--- src/rtl/stick_encoder.sv ---
// Joystick front end: 2-flop sync, 5-bit debounce, priority encode, one strobe per press.
// Optional auto-repeat of direction codes when STICK_AUTOREPEAT_EN is defined.
module stick_encoder #(
  parameter int DEBOUNCE_CYCLES = 16,
  parameter int REPEAT_DELAY    = 2000,
  parameter int REPEAT_PERIOD   = 500
) (
  input  logic       clk,
  input  logic       rst_n,
  input  logic       btn_up,
  input  logic       btn_down,
  input  logic       btn_left,
  input  logic       btn_right,
  input  logic       btn_press,
  output logic       stick_en,
  output logic [2:0] stick_direction,
  output logic       stick_held
);

  localparam int CW = $clog2(DEBOUNCE_CYCLES);
  localparam logic [CW-1:0] CNT_MAX = CW'(DEBOUNCE_CYCLES - 1);

  typedef enum logic {IDLE, HELD} state_t;

  logic [4:0]    raw, sync1, sync2, cand, deb;
  logic [CW-1:0] cnt;
  logic [2:0]    code;
  state_t        state;

  // Bit order matches priority: press, up, down, left, right.
  assign raw = {btn_press, btn_up, btn_down, btn_left, btn_right};

  always_ff @(posedge clk or negedge rst_n) begin
    if (!rst_n) begin
      sync1 <= '0;
      sync2 <= '0;
      cand  <= '0;
      cnt   <= '0;
      deb   <= '0;
    end else begin
      sync1 <= raw;
      sync2 <= sync1;
      if (sync2 != cand) begin
        cand <= sync2;
        cnt  <= '0;
      end else if (cnt == CNT_MAX) begin
        deb <= cand;
      end else begin
        cnt <= cnt + 1'b1;
      end
    end
  end

  always_comb begin
    code = '1;
    if (deb[4])      code = 3'b100;
    else if (deb[3]) code = 3'b000;
    else if (deb[2]) code = 3'b001;
    else if (deb[1]) code = 3'b010;
    else if (deb[0]) code = 3'b011;
  end

`ifdef STICK_AUTOREPEAT_EN
  localparam int RMAX = (REPEAT_DELAY > REPEAT_PERIOD) ? REPEAT_DELAY : REPEAT_PERIOD;
  localparam int RW   = $clog2(RMAX);
  localparam logic [RW-1:0] DLY_MAX = RW'(REPEAT_DELAY - 1);
  localparam logic [RW-1:0] PER_MAX = RW'(REPEAT_PERIOD - 1);

  logic [RW-1:0] rpt_cnt;
  logic          rpt_first, rpt_on;
  logic [4:0]    held_vec;
`endif

  always_ff @(posedge clk or negedge rst_n) begin
    if (!rst_n) begin
      state           <= IDLE;
      stick_en        <= 1'b0;
      stick_direction <= '1;
      stick_held      <= 1'b0;
`ifdef STICK_AUTOREPEAT_EN
      rpt_cnt   <= '0;
      rpt_first <= 1'b0;
      rpt_on    <= 1'b0;
      held_vec  <= '0;
`endif
    end else begin
      stick_en <= 1'b0;
      case (state)
        IDLE: begin
          if (deb != '0) begin
            stick_en        <= 1'b1;
            stick_direction <= code;
            stick_held      <= 1'b1;
            state           <= HELD;
`ifdef STICK_AUTOREPEAT_EN
            rpt_cnt   <= '0;
            rpt_first <= 1'b1;
            rpt_on    <= (code != 3'b100);
            held_vec  <= deb;
`endif
          end
        end
        HELD: begin
          if (deb == '0) begin
            stick_direction <= '1;
            stick_held      <= 1'b0;
            state           <= IDLE;
`ifdef STICK_AUTOREPEAT_EN
            rpt_cnt <= '0;
            rpt_on  <= 1'b0;
          end else if (deb != held_vec) begin
            // Any change of the held combination latches repeat off until release.
            rpt_cnt <= '0;
            rpt_on  <= 1'b0;
          end else if (rpt_on) begin
            if (rpt_cnt == (rpt_first ? DLY_MAX : PER_MAX)) begin
              stick_en  <= 1'b1;
              rpt_cnt   <= '0;
              rpt_first <= 1'b0;
            end else begin
              rpt_cnt <= rpt_cnt + 1'b1;
            end
`endif
          end
        end
        default: state <= IDLE;
      endcase
    end
  end

endmodule

--- config.mk ---
export PLATFORM = ihp-sg13g2
export DESIGN_NAME = stick_encoder
export DESIGN_NICKNAME = d
export VERILOG_FILES = /design/src/rtl/stick_encoder.sv
export SDC_FILE = /design/constraint.sdc
export NUM_CORES = 1
export LEC_CHECK = 0
export ABC_AREA = 1
export BUFFER_PORTS_ARGS = -buffer_cell sg13g2_buf_2
export CAP_MARGIN = 25
export CORE_MARGIN = 20
export CORE_UTILIZATION = 50
export DETAILED_ROUTE_END_ITERATION = 10
export PLACE_DENSITY = 0.76
export SLEW_MARGIN = 20
export SYNTH_ARGS = -nofsm -noshare
export SYNTH_HDL_FRONTEND = slang
export SYNTH_SLANG_ARGS = --single-unit
--- constraint.sdc ---
create_clock -name clk -period 0.8 [get_ports clk]
set_input_delay 0.24 -clock clk [delete_from_list [all_inputs] [get_ports clk]]
set_output_delay 0.24 -clock clk [all_outputs]
set_load 0.02 [all_outputs]
## After elaboration in Yosys (flattened, before gate mapping)

Index checks and enable logic that the tools add are counted.

- Flip-flop bits (word level): 30
- RAM bits: 0
- Input bits: 7
- Word-level logic and storage cells: 38
- Bits in latches: 0
- Memories: 0
- ROM bits: 0

- $add $sub $neg: 1
- Reduce and logical (&&, ||, !) cells: 4
- $lt $le $gt $ge: 0
- Div/mod/pow operators: 0
- $mul: 0
- Muxes and demuxes: 17
- Eq/ne operators: 5
- Shift-type cells: 0
- Bitwise operators: 2

Operator list:

| operator | number |
|---|---|
| $mux W3 | 7 |
| $mux W4 | 2 |
| $pmux W3 S2 | 1 |
| $logic_not A5 Y1 | 1 |
| $mux W1 | 5 |
| $ne A5 B5 Y1 | 1 |
| $reduce_bool A5 Y1 | 1 |
| $add A4 B1 Y4 const B | 1 |
| $eq A4 B4 Y1 const B | 1 |
| $ne A2 B2 Y1 const B | 2 |
| $pmux W1 S2 | 2 |
| $reduce_and A2 Y1 | 2 |
| $ne A2 B1 Y1 const B | 1 |
| $not A1 Y1 | 2 |

## Logic depth before layout (Yosys ltp)

Gate-level depths: netlist of run 1.

- Word-level depth: 7
- Gate-level depth with buffers: 6
- Mapped depth without buffers: 6

## Worst setup path before layout of run 1

Ideal clock, no wire load.

- Path type: reg-to-reg
- From: register cnt[0]
- To: register deb[0]
- Data arrival time: 0.742 ns
- Path buffers: 0
- Cell stages (with the launch flop): 6
- Slack: -0.062 ns
- Library setup time: 0.121 ns
- Required time: 0.679 ns
- Cells stage by stage: dfrbpq_1 nand3_1 nor2_2 nand3_1 nand2_1 nand2_1

- Longest elaborated chain between the ends: 2

Ends and longest elaborated chain:

| element | line | source |
|---|---|---|
| start, declared | 26 | `logic [CW-1:0] cnt;` |
| start signal, assigned | 49 | `cnt <= cnt + 1'b1;` |
| $eq A4 B4 Y1 | 46 | `end else if (cnt == CNT_MAX) begin` |
| $reduce_and A2 Y1 (no source line) | -- |  |
| end signal, assigned | 47 | `deb <= cand;` |
| end, declared | 25 | `logic [4:0] raw, sync1, sync2, cand, deb;` |

No other way between the ends.
A chain may end at the register's enable or synchronous reset.

## Worst setup path in the final report of run 1

- From: register sync2[1]
- To: register deb[2]

- Longest elaborated chain between the ends: 3

Ends and longest elaborated chain:

| element | line | source |
|---|---|---|
| start, declared | 25 |  |
| start signal, assigned | 42 | `sync2 <= sync1;` |
| $ne A5 B5 Y1 | 43 | `if (sync2 != cand) begin` |
| $not A1 Y1 (no source line) | -- |  |
| $reduce_and A2 Y1 (no source line) | -- |  |

No other way between the ends.

==> results.rst, run 1 <==
.. list-table::
   :header-rows: 1

   * - Metric
     - Value
   * - Post-Syn Nets
     - 101
   * - Routability cong.
     - 0.491
   * - Total power divided by cell area
     - 1040 nW/um^2
   * - Metal3 WL post-DR
     - 1100 um
   * - Cell type with the highest aggregate area in the netlist
     - dfrbpq_1
   * - Number of well taps
     - 0
   * - Worst vdd rail ir drop
     - 11.7 mV
   * - Number of detailed-route iterations in the first pass
     - 4
   * - CTS tree
     - built
   * - Level count of the clock H-tree
     - 3
   * - Worst slew margin relative to its limit
     - 0.952
   * - Number of global-route vias before repair
     - 760
   * - Kind of critical path
     - reg -> reg
   * - Finish-stage setup viols
     - 9
   * - Final number of hold-violating endpoints
     - 0
   * - Dominant cell by count in the synthesized netlist
     - dfrbpq_1
   * - Clk Tree Root Cell
     - buf_2
   * - Die height
     - 104 um
   * - Routed WL per cell
     - 19.1 um
   * - DRC violation total after the first TritonRoute iteration
     - 48
   * - Crit-path max FO
     - 7
   * - Diode count
     - 0
   * - Number of hold buffers added after cts
     - 0
   * - Max Cap Viol
     - 0
   * - Number of buffers created by CTS
     - 9
   * - Wire length on Metal2
     - 1610 um
   * - Worst path required time
     - 910 ps
   * - I/O pin cnt
     - 12
   * - Slew at the pin with the worst max-slew slack
     - 121 ps
   * - Post-Synthesis Cell Area
     - 2040 um^2
   * - Clock latency at the later pin of the worst-skew pair
     - 230 ps
   * - Crit path capture type
     - flip-flop
   * - Final critical-path required period
     - 891 ps
   * - Leading post-synthesis cells by cell area
     - dfrbpq_1 (72%), nand2_1 (6.4%), nand4_1 (3.2%)
   * - Count of cell types in the netlist
     - 17
   * - Worst Clk Skew
     - 8.98 ps
   * - Pin count of the biggest net entering global routing
     - 9
   * - Synthesized area divided by synthesized cell count
     - 21.7 um^2
   * - Detail Route Metal4 WL
     - 26 um
   * - Count of mapped cells out of synthesis
     - 94
   * - Area enclosed by the die boundary
     - 10,800 um^2
   * - Worst hold margin
     - 98.6 ps
   * - Number of pins exceeding their max-slew limit in the final report
     - 0
   * - Detailed-placement wirelength estimate
     - 1900 um
   * - Total global-route track usage
     - 0.0388
   * - Data arrival time of the critical path
     - 1000 ps
   * - Routed via count divided by cell count
     - 5.24
   * - Post-placement cell area
     - 2290 um^2
   * - Yosys reg bits
     - 30
   * - Wire length of the first global-routing pass
     - 4340 um
   * - DRC violation count after routing
     - 0
   * - YS warnings
     - 1
   * - Final worst-path cycle share
     - 1.11
   * - Die boundary width
     - 104 um
   * - Highest clock rate
     - 1.12 GHz
   * - Number of vias in the routed layout
     - 750
   * - Clock sinks
     - 30
   * - Clock tree buffer depth
     - 2
   * - Count of standard-cell rows
     - 16
   * - WL final
     - 2740 um
   * - Number of buffers added on ports
     - 11
   * - Net count, final
     - 150
   * - Initial antenna violation count
     - 0
   * - Main synth FF type
     - dfrbpq_1
   * - Fraction of final layout cells with drive strength greater than 1
     - 0.336
   * - Total congestion overflow
     - 0
   * - Worst min-delay path category
     - in -> reg
   * - Core area
     - 3830 um^2
   * - Outcome
     - finished with violations
   * - Top cell type's share of synthesized area
     - 0.722
   * - Post-route ant nets
     - 0
   * - Clock input transition at the sequential cells of the worst setup and hold paths
     - 50 ps
   * - Final setup slack of the worst path
     - -91.3 ps
   * - Final design area excluding fillers
     - 2570 um^2
   * - Most instantiated cells after synthesis
     - dfrbpq_1 (30), nand2_1 (18), inv_1 (8), nand3_1 (6), nand4_1 (6)
   * - Post-synthesis to final-layout area growth
     - 26.0%
   * - Pins over their fanout limit
     - 0
   * - Leakage
     - 95.9 nW
   * - Sequential-to-total area share from yosys stat
     - 0.722
   * - Starting density of the core
     - 0.531
   * - CP Launch Type
     - flip-flop
   * - Violated checks
     - setup timing
   * - RSZ-0062 raised after global routing
     - yes
-- metal layers --
| metal | global-route usage | part of all wire | vias up |
|---|---|---|---|
| Metal1 | - | - | 421 |
| Metal4 | 0 | 0.0095 | 0 |
| Metal5 | 0 | 0 | - |
| Metal3 | 0.0581 | 0.40 | 8 |
| Metal2 | 0.103 | 0.59 | 321 |
-- critical path, cell delays in order, from the launching register on --
cell,delay (ps)
dfrbpq_2,200
xnor2_1,100
nand2_1,80
nor2b_2,100
nand3_1,110
buf_4,110
nand2_1,40
nand2_1,40
-- placed cells by master, fill, tap and decap left out --
cell type,n
buf_1,24
dfrbpq_1,21
buf_2,21
nand2_1,15
dfrbpq_2,9
inv_1,6
nand3_1,6
nand4_1,6
buf_8,6
inv_2,4
nand2_2,3
xnor2_1,3
xor2_1,3
o21ai_1,3
nor2_1,3
nand2b_1,2
nor2_2,2
nor3_2,1
a21o_1,1
nor2b_2,1
nor3_1,1
a21oi_1,1
buf_4,1
-- report_power, final --
group          internal (mW)  switching (mW)
combinational         0.0449          0.0449
clock                  0.227           0.306
sequential              2.04          0.0108
total                   2.31           0.362
-- logic make-up after synthesis --
family / share of synthesized area
flip-flops: 0.722
AND/OR/NAND/NOR: 0.168
buffers and inverters: 0.0428
AO/OA/AOI/OAI: 0.0241
XOR/XNOR: 0.0428
-- path summary, 6_finish.rpt --
path | start | to | slack, ps | cells after the start
max in group asynchronous | rst_n | sync2[4] | 350 | 2
min in group asynchronous | rst_n | sync2[3] | 270 | 1
hold / removal | btn_down | sync1[2] | 100 | 1
setup reg to reg | sync2[1] | deb[2] | -90 | 7
hold reg to reg | sync1[2] | sync2[2] | 200 | 0
setup / recovery | sync2[1] | deb[2] | -90 | 7
-- through the flow --
step	util	power, mW	setup TNS [ps]	cells	setup slack, ps
floorplan	-	2.10	-345	94	-58.6
detailed placement	0.597	2.15	-391	121	-55.6
CTS	0.638	2.68	-262	139	-48.1
finish	0.670	2.67	-655	143	-91.3
global route	0.670	2.76	-1330	143	-135
global placement	0.597	2.15	-111	121	-25.5
-- registers in the layout (all words and copies together), names as in the netlist --
register         flops
deb                  5
sync2                5
stick_en             1
sync1                5
cand                 5
state                1
stick_held           1
cnt                  4
stick_direction      3
-- layout make-up --
| type | instances | area, um^2 |
|---|---|---|
| fill | 182 | 1270 |
| inverter | 8 | 50.8 |
| clock buffer | 9 | 81.6 |
| multi-input combinational | 51 | 497 |
| sequential | 30 | 1490 |
| timing repair buffer | 43 | 439 |
| clock inverter | 2 | 10.9 |
-- timing repair --
item,4_1_cts,5_1_grt
setup buffers,7,4
gates resized for setup,4,20
setup endpoints to repair,14,17
pin swaps,1,7
Note: power is estimated with default switching activity, not from simulation.
==> run 2, diff against run 1 <==
--- a/config.mk
+++ b/config.mk
@@ -12,6 +12,7 @@
 export CORE_UTILIZATION = 50
 export DETAILED_ROUTE_END_ITERATION = 10
 export PLACE_DENSITY = 0.76
+export SKIP_CTS_REPAIR_TIMING = 1
 export SLEW_MARGIN = 20
 export SYNTH_ARGS = -nofsm -noshare
 export SYNTH_HDL_FRONTEND = slang
==> run 2 against run 1 <==
Compared with the run above: the run still ends with setup timing unresolved; core utilization is 0.62 points lower; flip-flop and latch count stayed put; first-iteration DRC count is 17% higher; cell count is 2.8% lower; critical path type unchanged.
==> results.rst, run 2 (synthesized netlist as in run 1, its figures left out) <==
.. list-table::
   :header-rows: 1

   * - Metric
     - Value
   * - Hold Path Depth
     - 1
   * - Diode count
     - 0
   * - Number of vias in the routed layout
     - 748
   * - Cell family contributing the most delay on the critical path
     - simple AND/OR/NAND/NOR gates
   * - Clk Tree Root Cell
     - buf_2
   * - Clock tree buffer depth
     - 2
   * - Total power divided by cell area
     - 1050 nW/um^2
   * - Routed WL per cell
     - 19.1 um
   * - Total congestion overflow
     - 0
   * - Level count of the clock H-tree
     - 3
   * - Clock sinks
     - 30
   * - Worst Path Buf+Inv
     - 1
   * - Pins over their fanout limit
     - 0
   * - Number of cells in the design after placement
     - 121
   * - Number of buffers added on ports
     - 11
   * - WL final
     - 2660 um
   * - Violated checks
     - setup timing
   * - Number of global-route vias before repair
     - 753
   * - Pin count of the biggest net entering global routing
     - 9
   * - Detailed-placement wirelength estimate
     - 1900 um
   * - Endpoint of the worst hold path
     - sync1[3]
   * - Highest clock rate
     - 1.14 GHz
   * - Die height
     - 104 um
   * - Total global-route track usage
     - 0.0383
   * - Wire length of the first global-routing pass
     - 4280 um
   * - CTS tree
     - built
   * - Area taken by multi-input logic gates
     - 504 um^2
   * - DRC violation total after the first TritonRoute iteration
     - 56
   * - Max Cap Viol
     - 0
   * - Worst slew margin relative to its limit
     - 0.952
   * - Cell-by-cell listing of the critical path
     - xnor2_1 > nand2_1 > nor2b_2 > buf_2 > nand4_1 > nand2_2
   * - Clock input transition at the sequential cells of the worst setup and hold paths
     - 50 ps
   * - Net count, final
     - 146
   * - Worst min-delay path category
     - in -> reg
   * - Final critical-path required period
     - 881 ps
   * - Final setup slack of the worst path
     - -80.9 ps
   * - Reg2reg path depth
     - 6
   * - Worst reg2reg endpoint
     - deb[1]
   * - Number of buffers created by CTS
     - 9
   * - Routability cong.
     - 0.491
   * - Finish-stage setup viols
     - 9
   * - Die boundary width
     - 104 um
   * - Final total negative setup slack
     - -422 ps
   * - Number of well taps
     - 0
   * - Routed via count divided by cell count
     - 5.38
   * - CP Launch Type
     - flip-flop
   * - Number of pins exceeding their max-slew limit in the final report
     - 0
   * - Worst hold margin
     - 95.6 ps
   * - Area of all sequential standard cells
     - 1490 um^2
   * - Data arrival time of the critical path
     - 990 ps
   * - Crit-path max FO
     - 4
   * - Slew at the pin with the worst max-slew slack
     - 119 ps
   * - Metal3 WL post-DR
     - 1090 um
   * - Delay of the slowest critical-path stage
     - 190 ps
   * - I/O pin cnt
     - 12
   * - Source of the worst hold timing path
     - btn_up
   * - Slowest stage cell on the critical path
     - dfrbpq_2
   * - Top library cells by usage in the layout, fill and taps aside
     - dfrbpq_1 (21), buf_1 (21), buf_2 (20)
   * - Wire length on Metal2
     - 1480 um
   * - Core area
     - 3830 um^2
   * - Fill count
     - 186
   * - Outcome
     - finished with violations
   * - Post-synthesis to final-layout area growth
     - 24.9%
   * - Beginning of the worst register-to-register path
     - sync2[1]
   * - Starting density of the core
     - 0.531
   * - Leakage
     - 96.7 nW
   * - Worst Clk Skew
     - 7.46 ps
   * - Final worst-path cycle share
     - 1.10
   * - Kind of critical path
     - reg -> reg
   * - DRC violation count after routing
     - 0
   * - Final number of hold-violating endpoints
     - 0
   * - Initial antenna violation count
     - 0
   * - Area enclosed by the die boundary
     - 10,800 um^2
   * - Number of detailed-route iterations in the first pass
     - 4
   * - Worst vdd rail ir drop
     - 13.9 mV
   * - Clock latency at the later pin of the worst-skew pair
     - 230 ps
   * - Overall power of the completed layout
     - 2.67 mW
   * - RSZ-0062 raised after global routing
     - yes
   * - Post-route ant nets
     - 0
   * - Fraction of final layout cells with drive strength greater than 1
     - 0.353
   * - Crit path capture type
     - flip-flop
   * - Count of standard-cell rows
     - 16
   * - Finished Layout Cells
     - 139
   * - Worst path required time
     - 910 ps
   * - Detail Route Metal4 WL
     - 79 um
   * - Register-to-Register Setup Slack
     - -80 ps
-- run 2: changes by cell type in the layout (fill, tap and decap cells not counted), sizes merged --
cell,previous run,this run
buf,52,48
-- run 2: layout make-up --
type | count | share of cell area
Inverter | 8 | 0.0200
Multi-Input combinational cell | 51 | 0.198
Timing Repair Buffer | 39 | 0.161
Clock inverter | 2 | 0.00428
Sequential cell | 30 | 0.585
Clock buffer | 9 | 0.0321
-- run 2: worst max path at each step --
stage	from	end	slack, ps	cells after the start
6_report	sync2[1]	deb[1]	-80	6
3_5_place_dp	cand[4]	deb[2]	-60	6
3_3_place_gp	sync2[1]	deb[2]	-30	7
2_1_floorplan	cand[4]	deb[0]	-60	6
5_1_grt	cnt[0]	deb[1]	-130	6
4_1_cts	sync2[4]	deb[3]	-80	6
-- run 2: power breakdown --
part	internal, mW	switching (mW)
clock	0.227	0.308
combinational	0.0417	0.0425
sequential	2.04	0.0106
total	2.31	0.361
-- run 2: layer usage --
metal / GRT usage / share of wire / vias to the layer above
Metal5: 0 / 0 / -
Metal1: - / - / 413
Metal4: 0 / 0.030 / 0
Metal2: 0.0997 / 0.56 / 323
Metal3: 0.0588 / 0.41 / 12
-- run 2: stage by stage --
stage               area [um^2]  setup WS (ps)   util
floorplan                  2040          -58.6      -
global placement           2290          -25.5  0.597
detailed placement         2290          -55.6  0.597
CTS                        2380          -75.6  0.621
global route               2540           -132  0.663
finish                     2540          -80.9  0.663
==> run 3, diff against run 2 <==
--- a/config.mk
+++ b/config.mk
@@ -5,7 +5,6 @@
 export SDC_FILE = /design/constraint.sdc
 export NUM_CORES = 1
 export LEC_CHECK = 0
-export ABC_AREA = 1
 export BUFFER_PORTS_ARGS = -buffer_cell sg13g2_buf_2
 export CAP_MARGIN = 25
 export CORE_MARGIN = 20
==> run 3 against run 2 <==
Compared with the run above: the flow still finishes with violations (setup timing); combinational power shrank 7.5%; clock-buffer cell count is the same; largest cell class unchanged; critical path type unchanged; flip-flop and latch count is the same; sequential share of layout area shrank 1.0 points; sequential power is essentially flat; non-clock buffer count grew 3; cell count shrank 2.9%; highest routed layer unchanged.
==> results.rst, run 3 <==
.. list-table::
   :header-rows: 1

   * - Metric
     - Value
   * - Outcome
     - finished with violations
   * - Violated checks
     - setup timing
   * - Clk Tree Root Cell
     - buf_2
   * - Kind of critical path
     - reg -> reg
   * - Number of buffers added on ports
     - 11
   * - Total congestion overflow
     - 0
   * - Overall power of the completed layout
     - 2.67 mW
   * - Top library cells by usage in the layout, fill and taps aside
     - dfrbpq_1 (26), buf_1 (25), buf_2 (20)
   * - Slew at the pin with the worst max-slew slack
     - 148 ps
   * - Max Cap Viol
     - 0
   * - Internal cell power
     - 2.30 mW
   * - Finish-stage setup viols
     - 9
   * - Core area
     - 3860 um^2
   * - Post-Synthesis Cell Area
     - 2050 um^2
   * - Leading post-synthesis cells by cell area
     - dfrbpq_1 (72%), mux2_1 (3.5%), xor2_1 (3.5%)
   * - Yosys reg bits
     - 30
   * - Clock latency at the later pin of the worst-skew pair
     - 220 ps
   * - Worst Clk Skew
     - 5.84 ps
   * - Peak-usage layer in the global routing report
     - Metal2
   * - Post-route ant nets
     - 0
   * - Leakage
     - 99.0 nW
   * - Total global-route track usage
     - 0.0417
   * - Cell-by-cell listing of the critical path
     - xor2_1 > nor4_2 > nand3b_1 > buf_4 > mux2_1
   * - Area enclosed by the die boundary
     - 10,800 um^2
   * - Setup slack after placement
     - -158 ps
   * - Clock input transition at the sequential cells of the worst setup and hold paths
     - 50 ps
   * - Crit path capture type
     - flip-flop
   * - Total power divided by cell area
     - 1040 nW/um^2
   * - Sequential-to-total area share from yosys stat
     - 0.716
   * - Clk network pwr share
     - 0.203
   * - Highest clock rate
     - 1.05 GHz
   * - Cell family contributing the most delay on the critical path
     - simple AND/OR/NAND/NOR gates
   * - Global routing usage on Metal2
     - 0.115
   * - Most common library cell in the layout ignoring fill and taps
     - dfrbpq_1
   * - DRC violation count after routing
     - 0
   * - I/O pin cnt
     - 12
   * - Worst path required time
     - 900 ps
   * - YS warnings
     - 1
   * - Level count of the clock H-tree
     - 3
   * - Fill count
     - 173
   * - Number of pins exceeding their max-slew limit in the final report
     - 0
   * - Crit-path max FO
     - 4
   * - DRC violation total after the first TritonRoute iteration
     - 53
   * - Post-synthesis to final-layout area growth
     - 25.3%
   * - RSZ-0062 raised after global routing
     - yes
   * - Clock tree buffer depth
     - 2
   * - Cell type with the highest aggregate area in the netlist
     - dfrbpq_1
   * - Number of buffers created by CTS
     - 9
   * - Initial antenna violation count
     - 0
   * - Final number of hold-violating endpoints
     - 0
   * - Worst min-delay path category
     - in -> reg
   * - CP Launch Type
     - flip-flop
   * - Wire length of the first global-routing pass
     - 4640 um
   * - Routed via count divided by cell count
     - 5.56
   * - Routability cong.
     - 0.490
   * - CTS tree
     - built
   * - Top cell type's share of synthesized area
     - 0.716
   * - Clock sinks
     - 30
   * - Number of detailed-route iterations in the first pass
     - 4
   * - Final worst-path cycle share
     - 1.19
   * - Slowest stage cell on the critical path
     - dfrbpq_1
   * - Starting density of the core
     - 0.531
   * - Die boundary width
     - 104 um
   * - Pin count of the biggest net entering global routing
     - 9
   * - Pins over their fanout limit
     - 0
   * - Data arrival time of the critical path
     - 1050 ps
   * - Routed WL per cell
     - 21.1 um
   * - Most instantiated cells after synthesis
     - dfrbpq_1 (30), inv_1 (8), a21oi_1 (7), nor2_1 (5), xor2_1 (5)
   * - Switching Power
     - 0.365 mW
   * - Main synth FF type
     - dfrbpq_1
   * - Dominant cell by count in the synthesized netlist
     - dfrbpq_1
   * - Worst Path Buf+Inv
     - 1
   * - WL final
     - 2850 um
   * - Worst slew margin relative to its limit
     - 0.941
   * - Fraction of final layout cells with drive strength greater than 1
     - 0.319
   * - Net count, final
     - 142
   * - Count of cell types in the netlist
     - 22
   * - Number of global-route vias before repair
     - 742
   * - Fraction of power consumed by sequential logic
     - 0.768
   * - Metal4 track demand over resource
     - 0
   * - Switching share of power
     - 0.137
   * - Delay of the slowest critical-path stage
     - 190 ps
   * - Final design utilization
     - 0.666
   * - Count of mapped cells out of synthesis
     - 87
   * - Number of vias in the routed layout
     - 750
   * - Number of well taps
     - 0
   * - Count of standard-cell rows
     - 16
   * - Final critical-path required period
     - 948 ps
   * - Combinational fraction of design power
     - 0.029
   * - Final setup slack of the worst path
     - -148 ps
   * - Metal3 track utilization from global routing
     - 0.0592
   * - Worst vdd rail ir drop
     - 33.9 mV
   * - Diode count
     - 0
   * - Post-Syn Nets
     - 94
   * - Die height
     - 104 um
   * - Synthesized area divided by synthesized cell count
     - 23.6 um^2
   * - Detailed-placement wirelength estimate
     - 2050 um
[run 3: cell count changes after synthesis, moves of 2 or more]
cell and change:
nand2_1 -17, nand4_1 -4, xnor2_1 -2, xor2_1 +2
nand3_1 -3, a21oi_1 +6, nand3b_1 +2, nor2_2 -2
nor2_1 +2, mux2_1 +4
[run 3: per-layer routing]
| metal | share of wire | wire [um] | up-vias |
|---|---|---|---|
| Metal5 | 0 | 0 | - |
| Metal4 | 0.019 | 53 | 0 |
| Metal3 | 0.39 | 1120 | 12 |
| Metal2 | 0.59 | 1670 | 326 |
| Metal1 | - | - | 412 |
[run 3: power groups by stage]
stage / clock (mW) / sequential (mW) / combinational, mW
6_report: 0.542 / 2.05 / 0.0779
5_1_grt: 0.624 / 2.05 / 0.0841
4_1_cts: 0.559 / 2.04 / 0.0733
3_5_place_dp: 0 / 2.07 / 0.0724
3_3_place_gp: 0 / 2.07 / 0.0688
2_1_floorplan: 0 / 2.07 / 0.0254
[run 3: layout make-up]
cell class / count / area (um^2) / share of cell area
sequential: 30 / 1480 / 0.574
multi-input combinational: 44 / 537 / 0.209
timing repair buffer: 42 / 414 / 0.161
clock buffer: 9 / 81.6 / 0.0318
inverter: 8 / 50.8 / 0.0198
clock inverter: 2 / 10.9 / 0.00423
[run 3: path summary, 6_finish.rpt]
check | from | endpoint | slack [ps] | cells past startpoint
setup / recovery | sync2[4] | deb[0] | -150 | 5
hold / removal | btn_down | sync1[2] | 110 | 1
setup reg to reg | sync2[4] | deb[0] | -150 | 5
hold reg to reg | sync1[4] | sync2[4] | 200 | 0
max in group asynchronous | rst_n | sync1[3] | 340 | 2
min in group asynchronous | rst_n | deb[1] | 260 | 1
[run 3: cell families (layout without fill, tap and decap cells)]
kind of cell    count (synthesis)  in the layout  share of synthesized area
buf+inv                        13             61                     0.0424
compound gates                 13             13                     0.0619
mux                             4              4                     0.0354
simple gates                   21             21                      0.102
flops                          30             30                      0.716
xor+xnor                        6              6                     0.0424
[run 3: worst register-to-register path: cells and delay by family, from the launching register on]
family	cells	stage delay, ps
simple gates	2	290
mux	1	130
xor+xnor	1	110
flops	1	190
buf+inv	1	110
[run 3: metrics by stage]
stage               instances  hold slack, ps  cell area [um^2]  TNS, ps
finish                    135             106              2570    -1090
global placement          119             186              2330     -720
floorplan                  87             184              2050     -766
CTS                       130            94.2              2420    -1440
detailed placement        119             184              2330    -1140
global route              135            72.1              2570    -1610
